File: src/rtl/hilo_muldiv_unit_if.sv
// Execute-stage bus between the datapath and the HI/LO multiply/divide unit.
// The datapath drives the request and read-select signals; the unit drives status and HI/LO values.
interface hilo_muldiv_unit_if #(
    parameter int WIDTH = 32
);
    logic             start;
    logic             op_div;
    logic [WIDTH-1:0] rs_data;
    logic [WIDTH-1:0] rt_data;
    logic [1:0]       HiLo;
    logic             busy;
    logic             done;
    logic             stall;
    logic [WIDTH-1:0] hi;
    logic [WIDTH-1:0] lo;
    logic [WIDTH-1:0] read_data;

    modport master (
        output start, op_div, rs_data, rt_data, HiLo,
        input  busy, done, stall, hi, lo, read_data
    );

    modport slave (
        input  start, op_div, rs_data, rt_data, HiLo,
        output busy, done, stall, hi, lo, read_data
    );
endinterface

File: src/rtl/hilo_muldiv_unit.sv
// Multi-cycle signed multiply/divide unit owning HI/LO: magnitudes are iterated for WIDTH cycles
// (shift-add or restoring division), then signs are applied in a single FIX cycle.
module hilo_muldiv_unit #(
    parameter int WIDTH = 32,
    parameter int CNT_W = 5
) (
    input logic                CLK,
    input logic                RESET,
    hilo_muldiv_unit_if.slave  bus
);

    typedef enum logic [1:0] {
        IDLE = 2'd0,
        RUN  = 2'd1,
        FIX  = 2'd2
    } state_t;

    state_t state_reg, state_next;

    logic             op_div_reg;
    logic             sign_a_reg;
    logic             sign_b_reg;
    logic             divzero_reg;
    logic [WIDTH-1:0] rs_raw_reg;
    logic [WIDTH-1:0] opnd_reg;
    logic [WIDTH-1:0] work_hi_reg;
    logic [WIDTH-1:0] work_lo_reg;
    logic [CNT_W-1:0] cnt_reg;
    logic [WIDTH-1:0] hi_reg;
    logic [WIDTH-1:0] lo_reg;
    logic             busy_reg;
    logic             done_reg;

    // Operand magnitudes; |-2^(WIDTH-1)| is still correct when read as unsigned.
    logic [WIDTH-1:0] mag_rs;
    logic [WIDTH-1:0] mag_rt;
    logic             accept;
    logic             divzero_in;
    logic             last_iter;

    assign mag_rs     = bus.rs_data[WIDTH-1] ? (~bus.rs_data + 1'b1) : bus.rs_data;
    assign mag_rt     = bus.rt_data[WIDTH-1] ? (~bus.rt_data + 1'b1) : bus.rt_data;
    assign accept     = (state_reg == IDLE) && bus.start;
    assign divzero_in = bus.op_div && (bus.rt_data == '0);
    assign last_iter  = (cnt_reg == CNT_W'(WIDTH - 1));

    // Shift-add step: work_hi accumulates, work_lo holds the remaining multiplier bits
    // and collects the low product bits as they shift in from the top.
    logic [WIDTH:0]   mult_sum;
    logic [WIDTH-1:0] mult_hi_next;
    logic [WIDTH-1:0] mult_lo_next;

    assign mult_sum     = {1'b0, work_hi_reg} + (work_lo_reg[0] ? {1'b0, opnd_reg} : '0);
    assign mult_hi_next = mult_sum[WIDTH:1];
    assign mult_lo_next = {mult_sum[0], work_lo_reg[WIDTH-1:1]};

    // Restoring step: work_hi is the partial remainder, work_lo shifts the dividend out
    // of the top and the quotient bits in at the bottom.
    logic [WIDTH:0]   div_shift;
    logic [WIDTH:0]   div_diff;
    logic             div_ok;
    logic [WIDTH-1:0] div_hi_next;
    logic [WIDTH-1:0] div_lo_next;

    assign div_shift   = {work_hi_reg, work_lo_reg[WIDTH-1]};
    assign div_diff    = div_shift - {1'b0, opnd_reg};
    assign div_ok      = ~div_diff[WIDTH];
    assign div_hi_next = div_ok ? div_diff[WIDTH-1:0] : div_shift[WIDTH-1:0];
    assign div_lo_next = {work_lo_reg[WIDTH-2:0], div_ok};

    logic [2*WIDTH-1:0] prod_mag;
    logic [2*WIDTH-1:0] prod_fix;
    logic [WIDTH-1:0]   quo_fix;
    logic [WIDTH-1:0]   rem_fix;
    logic [WIDTH-1:0]   hi_result;
    logic [WIDTH-1:0]   lo_result;

    assign prod_mag = {work_hi_reg, work_lo_reg};
    assign prod_fix = (sign_a_reg ^ sign_b_reg) ? (~prod_mag + 1'b1) : prod_mag;
    assign quo_fix  = (sign_a_reg ^ sign_b_reg) ? (~work_lo_reg + 1'b1) : work_lo_reg;
    assign rem_fix  = sign_a_reg ? (~work_hi_reg + 1'b1) : work_hi_reg;

    always_comb begin
        hi_result = prod_fix[2*WIDTH-1:WIDTH];
        lo_result = prod_fix[WIDTH-1:0];
        if (op_div_reg) begin
            if (divzero_reg) begin
                hi_result = rs_raw_reg;
                lo_result = '1;
            end else begin
                hi_result = rem_fix;
                lo_result = quo_fix;
            end
        end
    end

    always_ff @(posedge CLK or posedge RESET) begin
        if (RESET) begin
            state_reg <= IDLE;
        end else begin
            state_reg <= state_next;
        end
    end

    always_comb begin
        state_next = state_reg;
        case (state_reg)
            IDLE: begin
                if (bus.start) begin
                    state_next = divzero_in ? FIX : RUN;
                end
            end
            RUN: begin
                if (last_iter) begin
                    state_next = FIX;
                end
            end
            FIX:     state_next = IDLE;
            default: state_next = IDLE;
        endcase
    end

    always_ff @(posedge CLK or posedge RESET) begin
        if (RESET) begin
            op_div_reg  <= 1'b0;
            sign_a_reg  <= 1'b0;
            sign_b_reg  <= 1'b0;
            divzero_reg <= 1'b0;
            rs_raw_reg  <= '0;
            opnd_reg    <= '0;
            work_hi_reg <= '0;
            work_lo_reg <= '0;
            cnt_reg     <= '0;
            hi_reg      <= '0;
            lo_reg      <= '0;
            busy_reg    <= 1'b0;
            done_reg    <= 1'b0;
        end else begin
            busy_reg <= (state_next != IDLE);
            done_reg <= (state_reg == FIX);
            case (state_reg)
                IDLE: begin
                    if (accept) begin
                        op_div_reg  <= bus.op_div;
                        sign_a_reg  <= bus.rs_data[WIDTH-1];
                        sign_b_reg  <= bus.rt_data[WIDTH-1];
                        divzero_reg <= divzero_in;
                        rs_raw_reg  <= bus.rs_data;
                        opnd_reg    <= bus.op_div ? mag_rt : mag_rs;
                        work_lo_reg <= bus.op_div ? mag_rs : mag_rt;
                        work_hi_reg <= '0;
                        cnt_reg     <= '0;
                    end
                end
                RUN: begin
                    cnt_reg <= cnt_reg + CNT_W'(1);
                    if (op_div_reg) begin
                        work_hi_reg <= div_hi_next;
                        work_lo_reg <= div_lo_next;
                    end else begin
                        work_hi_reg <= mult_hi_next;
                        work_lo_reg <= mult_lo_next;
                    end
                end
                FIX: begin
                    hi_reg <= hi_result;
                    lo_reg <= lo_result;
                end
                default: ;
            endcase
        end
    end

    logic             sel_hi;
    logic             sel_lo;
    logic [WIDTH-1:0] read_bits;

    assign sel_hi = (bus.HiLo == 2'b10);
    assign sel_lo = (bus.HiLo == 2'b01);

    for (genvar gi = 0; gi < WIDTH; gi++) begin : g_read_mux
        assign read_bits[gi] = (sel_hi & hi_reg[gi]) | (sel_lo & lo_reg[gi]);
    end

    assign bus.read_data = read_bits;
    assign bus.stall     = busy_reg & (sel_hi | sel_lo);
    assign bus.busy      = busy_reg;
    assign bus.done      = done_reg;
    assign bus.hi        = hi_reg;
    assign bus.lo        = lo_reg;

endmodule

File: src/flat_wrapper.sv
// flat-port wrapper written by rule: the top's interface ports become plain ports
module hilo_muldiv_unit_flat 
#(
    parameter int WIDTH = 32,
    parameter int CNT_W = 5
)
  (CLK, RESET, bus_start, bus_op_div, bus_rs_data, bus_rt_data, bus_HiLo, bus_busy, bus_done, bus_stall, bus_hi, bus_lo, bus_read_data);
  hilo_muldiv_unit_if #(.WIDTH(WIDTH)) bus_i ();
  input logic CLK;
  input logic RESET;
  input wire logic [$bits(bus_i.start)-1:0] bus_start;
  input wire logic [$bits(bus_i.op_div)-1:0] bus_op_div;
  input wire logic [$bits(bus_i.rs_data)-1:0] bus_rs_data;
  input wire logic [$bits(bus_i.rt_data)-1:0] bus_rt_data;
  input wire logic [$bits(bus_i.HiLo)-1:0] bus_HiLo;
  output wire logic [$bits(bus_i.busy)-1:0] bus_busy;
  output wire logic [$bits(bus_i.done)-1:0] bus_done;
  output wire logic [$bits(bus_i.stall)-1:0] bus_stall;
  output wire logic [$bits(bus_i.hi)-1:0] bus_hi;
  output wire logic [$bits(bus_i.lo)-1:0] bus_lo;
  output wire logic [$bits(bus_i.read_data)-1:0] bus_read_data;
  assign bus_i.start = bus_start;
  assign bus_i.op_div = bus_op_div;
  assign bus_i.rs_data = bus_rs_data;
  assign bus_i.rt_data = bus_rt_data;
  assign bus_i.HiLo = bus_HiLo;
  assign bus_busy = bus_i.busy;
  assign bus_done = bus_i.done;
  assign bus_stall = bus_i.stall;
  assign bus_hi = bus_i.hi;
  assign bus_lo = bus_i.lo;
  assign bus_read_data = bus_i.read_data;
  hilo_muldiv_unit #(.WIDTH(WIDTH), .CNT_W(CNT_W)) u_core (.CLK(CLK), .RESET(RESET), .bus(bus_i));
endmodule
File: config.mk
export PLATFORM = ihp-sg13g2
export DESIGN_NAME = hilo_muldiv_unit_flat
export DESIGN_NICKNAME = d
export VERILOG_FILES = /design/src/rtl/hilo_muldiv_unit_if.sv /design/src/rtl/hilo_muldiv_unit.sv /design/src/flat_wrapper.sv
export SDC_FILE = /design/constraint.sdc
export NUM_CORES = 1
export LEC_CHECK = 0
export ABC_AREA = 1
export BUFFER_PORTS_ARGS = -buffer_cell sg13g2_buf_2
export CAP_MARGIN = 0
export CORE_AREA = 25 25 250 365
export DETAILED_ROUTE_END_ITERATION = 10
export DIE_AREA = 0 0 275 390
export PLACE_DENSITY = 0.61
export SLEW_MARGIN = 30
export SYNTH_ARGS = -nofsm -noshare
export SYNTH_HDL_FRONTEND = slang
export SYNTH_SLANG_ARGS = --single-unit
File: constraint.sdc
create_clock -name CLK -period 5.9 [get_ports CLK]
set_clock_uncertainty 0.1 [all_clocks]
set_input_delay 0.295 -clock CLK [delete_from_list [all_inputs] [get_ports CLK]]
set_output_delay 0.295 -clock CLK [all_outputs]
set_load 0.1 [all_outputs]
==> flow_summary.yaml, run 1 <==
status:
  status: "finished, final reports clean"
logic_synthesis:
  ys_types: 39
  synth.largest_area_cell: "dfrbpq_1"
  ys.warnings.count: 1
  synth-seq-cells: 204
  synth_cells: 2446
  synth_top_area_frac: 0.332
  syn_nets: 2516
  synth.area.top_cells: "dfrbpq_1, nand2_1, a21oi_1"
  syn_area_per_cell_sq_um: 12.3
  netlist_area_sq_um: 30100
  ys.flop_type: "dfrbpq_1"
  synth.yosys.seq_area_share: 0.332
finish:
  nNetsFinal: 2734
  multi_input_comb_area_sq_um: 16300
  finish.utilization: 0.431
  ff_latch_area_sq_um: 9990
  diodes: 0
  fillers: 4868
  final_common_cell: "nand2_1"
  layout-drive-gt1-share: 0.106
  stdcell_area_sq_um: 32500
  stdcell_count: 2665
  final_cell_mix: "nand2_1, o21ai_1, a21oi_1"
  syn2layout_area_growth_pct: 8.18
power:
  cellPowerDensity_nw_per_um2: 276
  p_clk_frac: 0.140
  switchingPower_w: 0.00394
  pwr-share-comb: 0.510
  p_leak_nw: 2810
  swShare: 0.440
  ir_drop_uv: 5550
  intPower_w: 0.00501
  pwr-share-seq: 0.350
floorplanning:
  die_x_um: 275
  rows: 89
  dieHeight_um: 390
  core_area_sq_um: 75400
  initial_core_util: 0.399
  dieArea_sq_um: 107000
  taps: 0
  pin_count: 169
global_route:
  grt_overflow: 0
  gr-usage-all-layers: 0.0948
  grt_pass1_wl_um: 120000
  grt_max_degree: 9
  antenna_found_initial: 0
  grt_pass1_vias: 16532
clock_tree:
  cts_tree: "built"
  insertion_delay_ns: 0.26
  cts_buffers: 31
  h-tree-depth: 2
  clk_pin_slew_ns: 0.03
  clock-sinks: 204
  cts_setup_buffers: 0
  clock_path_buffers: 3
  clockRootBuffer: "buf_16"
  hold_buffers: 0
  cts_resized: 0
placed_design:
  placedCellCount: 2631
  gp_congestion: 0.528
  place_area_sq_um: 31000
  portBuffers: 168
  dp_hpwl_um: 66400
timing:
  max_freq_mhz: 234
  finalMaxSlewViolations: 0
  timing.final.setup_violations: 0
  setup_tns_ns: 0
  tightest_slew_ns: 0.460
  post-route-min-period_ns: 4.28
  drv_fanout: 0
  relSlewSlack: 0.816
  rsz0062_at_grt: "false"
  timing.final.crit_share: 0.725
  hold_violations: 0
worst_setup_path:
  path_max_fanout: 7
  crit_path_frequent_cell: "nor2_2"
  critPathRequiredTime_ns: 5.92
  arrival_ns: 4.29
  cp-end-kind: "register"
  cp_slowest_stage_delay_ns: 0.31
  crit_type: "register to register"
  crit_slowest_cell: "dfrbpq_1"
  start_kind: "register"
job:
  cap_violations: 0
detailed_routing:
  wl_per_cell_um: 29.9
  dr.pass1.iters: 5
  vias: 17241
  routed_wl_um: 79700
  drcViolationCount: 0
  vias_per_cell: 6.47
  drtIter0Drc: 1186
  postRouteAntennaNets: 0
hold_path:
  hp-class: "input port to register"
## worst paths after layout
path	slack [ns]	startpoint	cells past startpoint	end
hold reg to reg	0.20	u_core.rs_raw_reg[25]	2	u_core.rs_raw_reg[25]
min in group asynchronous	0.38	RESET	2	u_core.bus.lo[19]
hold / removal	0.13	bus_rs_data[11]	3	u_core.rs_raw_reg[11]
setup reg to reg	1.62	u_core.work_lo_reg[0]	36	u_core.bus.hi[29]
max in group asynchronous	4.01	RESET	7	u_core.bus.hi[30]
setup / recovery	1.62	u_core.work_lo_reg[0]	36	u_core.bus.hi[29]
## cell type report
type	count	share of cell area
clock inverter	1	0.000335
inverter	268	0.0496
sequential	204	0.307
multi-input combinational	1779	0.503
clock buffer	33	0.0460
timing repair buffer	380	0.0942
## stage by stage
step | hold WS [ns] | power, W | setup slack (ns)
after floorplan | 0.175 | 0.00672 | 1.84
after global placement | 0.185 | 0.00761 | 1.72
after detailed placement | 0.193 | 0.00766 | 1.69
after CTS | 0.0893 | 0.00894 | 1.65
after global routing | 0.101 | 0.00954 | 1.21
final | 0.128 | 0.00896 | 1.62
## synth_stat cells (13+ instances only)
master and instances:
nor2b_1 38, nand3b_1 19, buf_1 140, inv_2 26, nand2_1 401, buf_8 29, nor2_1 203, nand3_1 142
xor2_1 22, buf_4 19, xnor2_1 107, nand2b_1 54, a21o_1 15, a21oi_1 267, dfrbpq_1 204, inv_1 232
o21ai_1 267, nor3_1 43, nand2_2 16, a22oi_1 121, nor2_2 13
## kinds of logic after synthesis
| kind of cell | count (synthesis) | share of synthesized area |
|---|---|---|
| xor gates and xnor gates | 129 | 0.0623 |
| DFF | 204 | 0.332 |
| AOI/OAI and AO/OA | 674 | 0.213 |
| and+or+nand+nor | 971 | 0.265 |
| buffers and inverters | 463 | 0.124 |
| muxes | 5 | 0.00302 |
## layer usage
metal | GRT usage | routed length [um] | vias to the layer above
Metal2 | 0.239 | 40800 | 7964
Metal1 | - | - | 8665
Metal3 | 0.146 | 34500 | 610
Metal4 | 0.00351 | 4440 | 2
Metal5 | 0 | 9 | -
## power groups by stage
stage	logic [W]	registers, W	clock network [W]
after global routing	0.00503	0.00320	0.00131
after CTS	0.00453	0.00314	0.00126
after detailed placement	0.00450	0.00315	0
final	0.00457	0.00313	0.00126
after floorplan	0.00333	0.00339	0
after global placement	0.00446	0.00315	0
## worst max-delay path, delay by kind of cell, from the launching register on
kind | cells | cell delay [ns]
compound gates | 6 | 0.77
flops | 1 | 0.31
buf+inv | 6 | 0.44
simple gates | 24 | 2.48
Power figures use the tool's default switching activity.
==> inputs of run 2 (changes only) <==
Settings changed: ABC_AREA 1 to 0, CORE_AREA 25 25 250 365 to 25 25 259 378, DIE_AREA 0 0 275 390 to 0 0 284 403.
Clock period 5.9 ns to 4.2 ns, I/O delays scaled along.
==> flow_summary.yaml, run 2 <==
finish:
  syn2layout_area_growth_pct: 7.38
  stdcell_area_sq_um: 34700
  layout-drive-gt1-share: 0.0864
  diodes: 0
  nNetsFinal: 2709
  final_cell_mix: "o21ai_1, buf_1, nand2_1"
  final_common_cell: "o21ai_1"
clock_tree:
  insertion_delay_ns: 0.26
  cts_tree: "built"
  hold_buffers: 0
  clock-sinks: 204
  clockRootBuffer: "buf_16"
  clock_path_buffers: 3
  clk_pin_slew_ns: 0.03
  cts_buffers: 31
  cts_resized: 0
  cts_setup_buffers: 0
  h-tree-depth: 2
global_route:
  antenna_found_initial: 1
  gr-usage-all-layers: 0.0940
  grt.busiest_layer: "Metal2"
  grt_pass1_wl_um: 125000
  grt_pass1_vias: 16939
  use_metal3: 0.138
  metal4_usage: 0.00420
  grt_max_degree: 9
  metal2_usage: 0.246
  grt_overflow: 0
logic_synthesis:
  synthSimpleGateAreaFrac: 0.195
  synth_compound_area_frac: 0.213
  ys_top_cells_by_count: "o21ai_1, nand2_1, buf_1"
  synth_cells: 2475
  synth_comb_area_leader: "compound AO/OA/AOI/OAI gates"
  syn_nets: 2545
  ys_types: 36
  ys.flop_type: "dfrbpq_1"
  synth_xor_area_frac: 0.123
  synth-seq-cells: 204
  synth.largest_area_cell: "dfrbpq_1"
  synth.yosys.seq_area_share: 0.309
  netlist_area_sq_um: 32300
  muxShareOfSynthArea: 0.0505
  synth_most_common_cell: "o21ai_1"
  ys.warnings.count: 1
  syn_area_per_cell_sq_um: 13.1
  synth_top_area_frac: 0.309
  synth.area.top_cells: "dfrbpq_1, o21ai_1, xnor2_1"
timing:
  tightest_slew_ns: 0.508
  post-route-min-period_ns: 3.74
  relSlewSlack: 0.798
  rsz0062_at_grt: "false"
  whs_ns: 0.0766
  timing.final.crit_share: 0.891
  max_freq_mhz: 267
  timing.final.setup_violations: 0
  hold_violations: 0
  finalMaxSlewViolations: 0
  drv_fanout: 0
  setup_tns_ns: 0
detailed_routing:
  vias_per_cell: 6.73
  routed_wl_um: 84100
  drcViolationCount: 0
  postRouteAntennaNets: 0
  vias: 17755
  drtIter0Drc: 1421
  wl_per_cell_um: 31.9
  dr.pass1.iters: 5
floorplanning:
  die_x_um: 284
  core_area_sq_um: 82000
  initial_core_util: 0.394
  dieHeight_um: 403
  taps: 0
  rows: 93
  dieArea_sq_um: 114000
  pin_count: 169
worst_setup_path:
  start_kind: "register"
  crit_type: "register to register"
  cp-end-kind: "register"
  path_max_fanout: 8
  critPathRequiredTime_ns: 4.22
  arrival_ns: 3.76
status:
  status: "finished, final reports clean"
placed_design:
  portBuffers: 168
  dp_hpwl_um: 69300
  place_area_sq_um: 33200
  gp_congestion: 0.552
power:
  cellPowerDensity_nw_per_um2: 350
  ir_drop_uv: 8570
  p_leak_nw: 3110
job:
  cap_violations: 0
hold_path:
  hp-class: "input port to register"
-- run 2: cell count changes in the layout (fill, tap and decap cells not counted), moves of 84 or more --
cell	delta
nor2_1	-84
mux2_1	+85
nand2_1	-136
o21ai_1	+89
xnor2_1	+88
nand3_1	-95
-- run 2: path summary, 6_finish.rpt --
path | from | endpoint | slack [ns] | cells after the start
max | u_core.work_lo_reg[0] | u_core.bus.hi[18] | 0.46 | 15
min | bus_rs_data[17] | u_core.rs_raw_reg[17] | 0.08 | 2
max reg2reg | u_core.work_lo_reg[0] | u_core.bus.hi[18] | 0.46 | 15
min reg2reg | u_core.rs_raw_reg[4] | u_core.rs_raw_reg[4] | 0.18 | 2
max in group asynchronous | RESET | u_core.opnd_reg[6] | 2.52 | 7
min in group asynchronous | RESET | u_core.opnd_reg[1] | 0.32 | 2
-- run 2: area by class of cell --
class / instances / area, sq um
multi-input combinational: 1798 / 18800
fill: 5212 / 47300
timing repair buffer: 444 / 3530
clock buffer: 33 / 1500
sequential: 204 / 9990
inverter: 160 / 875
clock inverter: 1 / 10.9
-- run 2: layer usage --
layer	up-vias	part of all wire	routed length, um
Metal5	-	0.00023	19
Metal4	2	0.053	4450
Metal3	621	0.42	35200
Metal1	8766	-	-
Metal2	8366	0.53	44500
-- run 2: critical path, stage by stage (launching register included) --
cell	delay [ns]
dfrbpq_1	0.25
nor4_2	0.21
and4_1	0.25
nand4_1	0.23
or4_1	0.26
nor4_2	0.16
nand4_1	0.35
nor4_2	0.21
nand3b_1	0.28
nor4_2	0.25
nand2b_1	0.35
buf_1	0.25
o21ai_1	0.15
xnor2_1	0.12
o21ai_1	0.08
o21ai_1	0.11
-- run 2: logic make-up (layout without fill, tap and decap cells) --
logic type / count (synthesis) / count (layout)
AO/OA/AOI/OAI: 710 / 710
buffers and inverters: 473 / 638
multiplexers: 90 / 90
AND/OR/NAND/NOR: 724 / 724
XOR/XNOR: 274 / 274
flip-flops: 204 / 204
-- run 2: stage by stage --
step                      cells   util  worst slack [ns]  power [W]
final                      2640  0.424             0.460     0.0122
after global routing       2640  0.424             0.211     0.0129
after global placement     2606  0.405             0.631     0.0103
after detailed placement   2606  0.405             0.551     0.0103
after CTS                  2640  0.424             0.537     0.0121
after floorplan            2475      -             0.225    0.00909
-- run 2: power by group --
part           total (W)  switching, W  internal (W)
logic            0.00627       0.00384       0.00243
registers        0.00413      0.000542       0.00359
clock network    0.00177      0.000618       0.00114
total             0.0122       0.00500       0.00717
==> inputs of run 3 (changes only) <==
Settings changed: CTS_BUF_LIST from default to sg13g2_buf_2 sg13g2_buf_4 sg13g2_buf_8.
==> flow_summary.yaml, run 3 (synthesis gave the netlist of run 2 again) <==
status:
  status: "finished, final reports clean"
clock_tree:
  clk_pin_slew_ns: 0.03
  cts_setup_buffers: 0
  insertion_delay_ns: 0.28
  hold_buffers: 0
  clock-sinks: 204
  clockRootBuffer: "buf_8"
  clock_path_buffers: 3
  cts_tree: "built"
  cts_buffers: 31
  cts_resized: 0
  h-tree-depth: 2
power:
  cellPowerDensity_nw_per_um2: 338
  pwr-share-seq: 0.358
  switchingPower_w: 0.00489
  pwr-share-comb: 0.545
  intPower_w: 0.00659
  ir_drop_uv: 8110
  p_clk_frac: 0.096
  p_total_w: 0.0115
  swShare: 0.426
  p_leak_nw: 3130
global_route:
  grt_overflow: 0
  grt_pass1_wl_um: 125000
  grt_pass1_vias: 16899
  grt_max_degree: 9
  antenna_found_initial: 1
  gr-usage-all-layers: 0.0938
detailed_routing:
  vias_per_cell: 6.71
  dr.pass1.iters: 5
  vias: 17706
  drtIter0Drc: 1404
  postRouteAntennaNets: 0
  wl_per_cell_um: 31.8
  routed_wl_um: 84000
  drcViolationCount: 0
worst_setup_path:
  crit_type: "register to register"
  arrival_ns: 3.77
  reg2reg_depth: 15
  critPathRequiredTime_ns: 4.25
  path_max_fanout: 8
  cp-end-kind: "register"
  start_kind: "register"
placed_design:
  portBuffers: 168
  gp_congestion: 0.552
  placedCellCount: 2606
  dp_hpwl_um: 69300
  place_area_sq_um: 33200
timing:
  post-route-min-period_ns: 3.71
  tightest_slew_ns: 0.486
  max_freq_mhz: 269
  hold_violations: 0
  rsz0062_at_grt: "false"
  finalMaxSlewViolations: 0
  timing.final.setup_violations: 0
  timing.final.crit_share: 0.884
  setup_tns_ns: 0
  drv_fanout: 0
  relSlewSlack: 0.806
  whs_ns: 0.0467
finish:
  layout-drive-gt1-share: 0.0864
  multi_input_comb_area_sq_um: 18800
  final_cell_mix: "o21ai_1, buf_1, nand2_1"
  stdcell_count: 2640
  fillers: 5270
  stdcell_area_sq_um: 34000
  diodes: 0
  ff_latch_area_sq_um: 9990
  syn2layout_area_growth_pct: 5.16
  nNetsFinal: 2709
  final_common_cell: "o21ai_1"
floorplanning:
  taps: 0
  core_area_sq_um: 82000
  dieHeight_um: 403
  dieArea_sq_um: 114000
  initial_core_util: 0.394
  die_x_um: 284
  pin_count: 169
  rows: 93
hold_path:
  hp-class: "input port to register"
  whs_path_depth: 2
job:
  cap_violations: 0
run 3: cell types whose count changed in the layout (fill, tap and decap cells not counted):
cell | before | now
buf_16 | 33 | 0
buf_8 | 0 | 33
run 3: cell type report:
class	instances	area share
Clock inverter	1	0.000320
Sequential cell	204	0.294
Clock buffer	33	0.0229
Timing Repair Buffer	444	0.104
Multi-Input combinational cell	1798	0.553
Inverter	160	0.0257
run 3: power by group through the flow:
stage / sequential (W) / clock, W / combinational, W
after detailed placement: 0.00414 / 0 / 0.00618
after floorplan: 0.00403 / 0 / 0.00505
final: 0.00412 / 0.00111 / 0.00626
after global routing: 0.00419 / 0.00117 / 0.00686
after global placement: 0.00412 / 0 / 0.00613
after CTS: 0.00412 / 0.00110 / 0.00622
run 3: metal layers:
metal   vias up  routed length, um  track usage
Metal5        -                 25            0
Metal4        6               4670      0.00345
Metal3      670              35000        0.137
Metal2     8270              44300        0.247
Metal1     8760                  -            -
run 3: worst paths after layout:
path | from | slack (ns) | endpoint
setup / recovery | u_core.work_lo_reg[0] | 0.49 | u_core.bus.hi[27]
hold / removal | bus_rs_data[15] | 0.05 | u_core.rs_raw_reg[15]
setup reg to reg | u_core.work_lo_reg[0] | 0.49 | u_core.bus.hi[27]
hold reg to reg | u_core.rs_raw_reg[4] | 0.18 | u_core.rs_raw_reg[4]
max in group asynchronous | RESET | 2.55 | u_core.opnd_reg[5]
min in group asynchronous | RESET | 0.28 | u_core.work_lo_reg[2]
run 3: metrics by stage:
step / setup slack, ns / utilization
after floorplan: 0.225 / -
after global placement: 0.631 / 0.405
after detailed placement: 0.551 / 0.405
after CTS: 0.531 / 0.415
after global routing: 0.209 / 0.415
final: 0.485 / 0.415
run 3: critical path: stages (launching register included):
cell      delay, ns
dfrbpq_1       0.24
nor4_2         0.21
and4_1         0.25
nand4_1        0.24
or4_1          0.26
nor4_2         0.15
nand4_1        0.34
nor4_2         0.21
nand3b_1       0.29
nor4_2         0.24
nand2b_1       0.35
buf_1          0.25
o21ai_1        0.16
xnor2_1        0.12
o21ai_1        0.09
o21ai_1        0.09
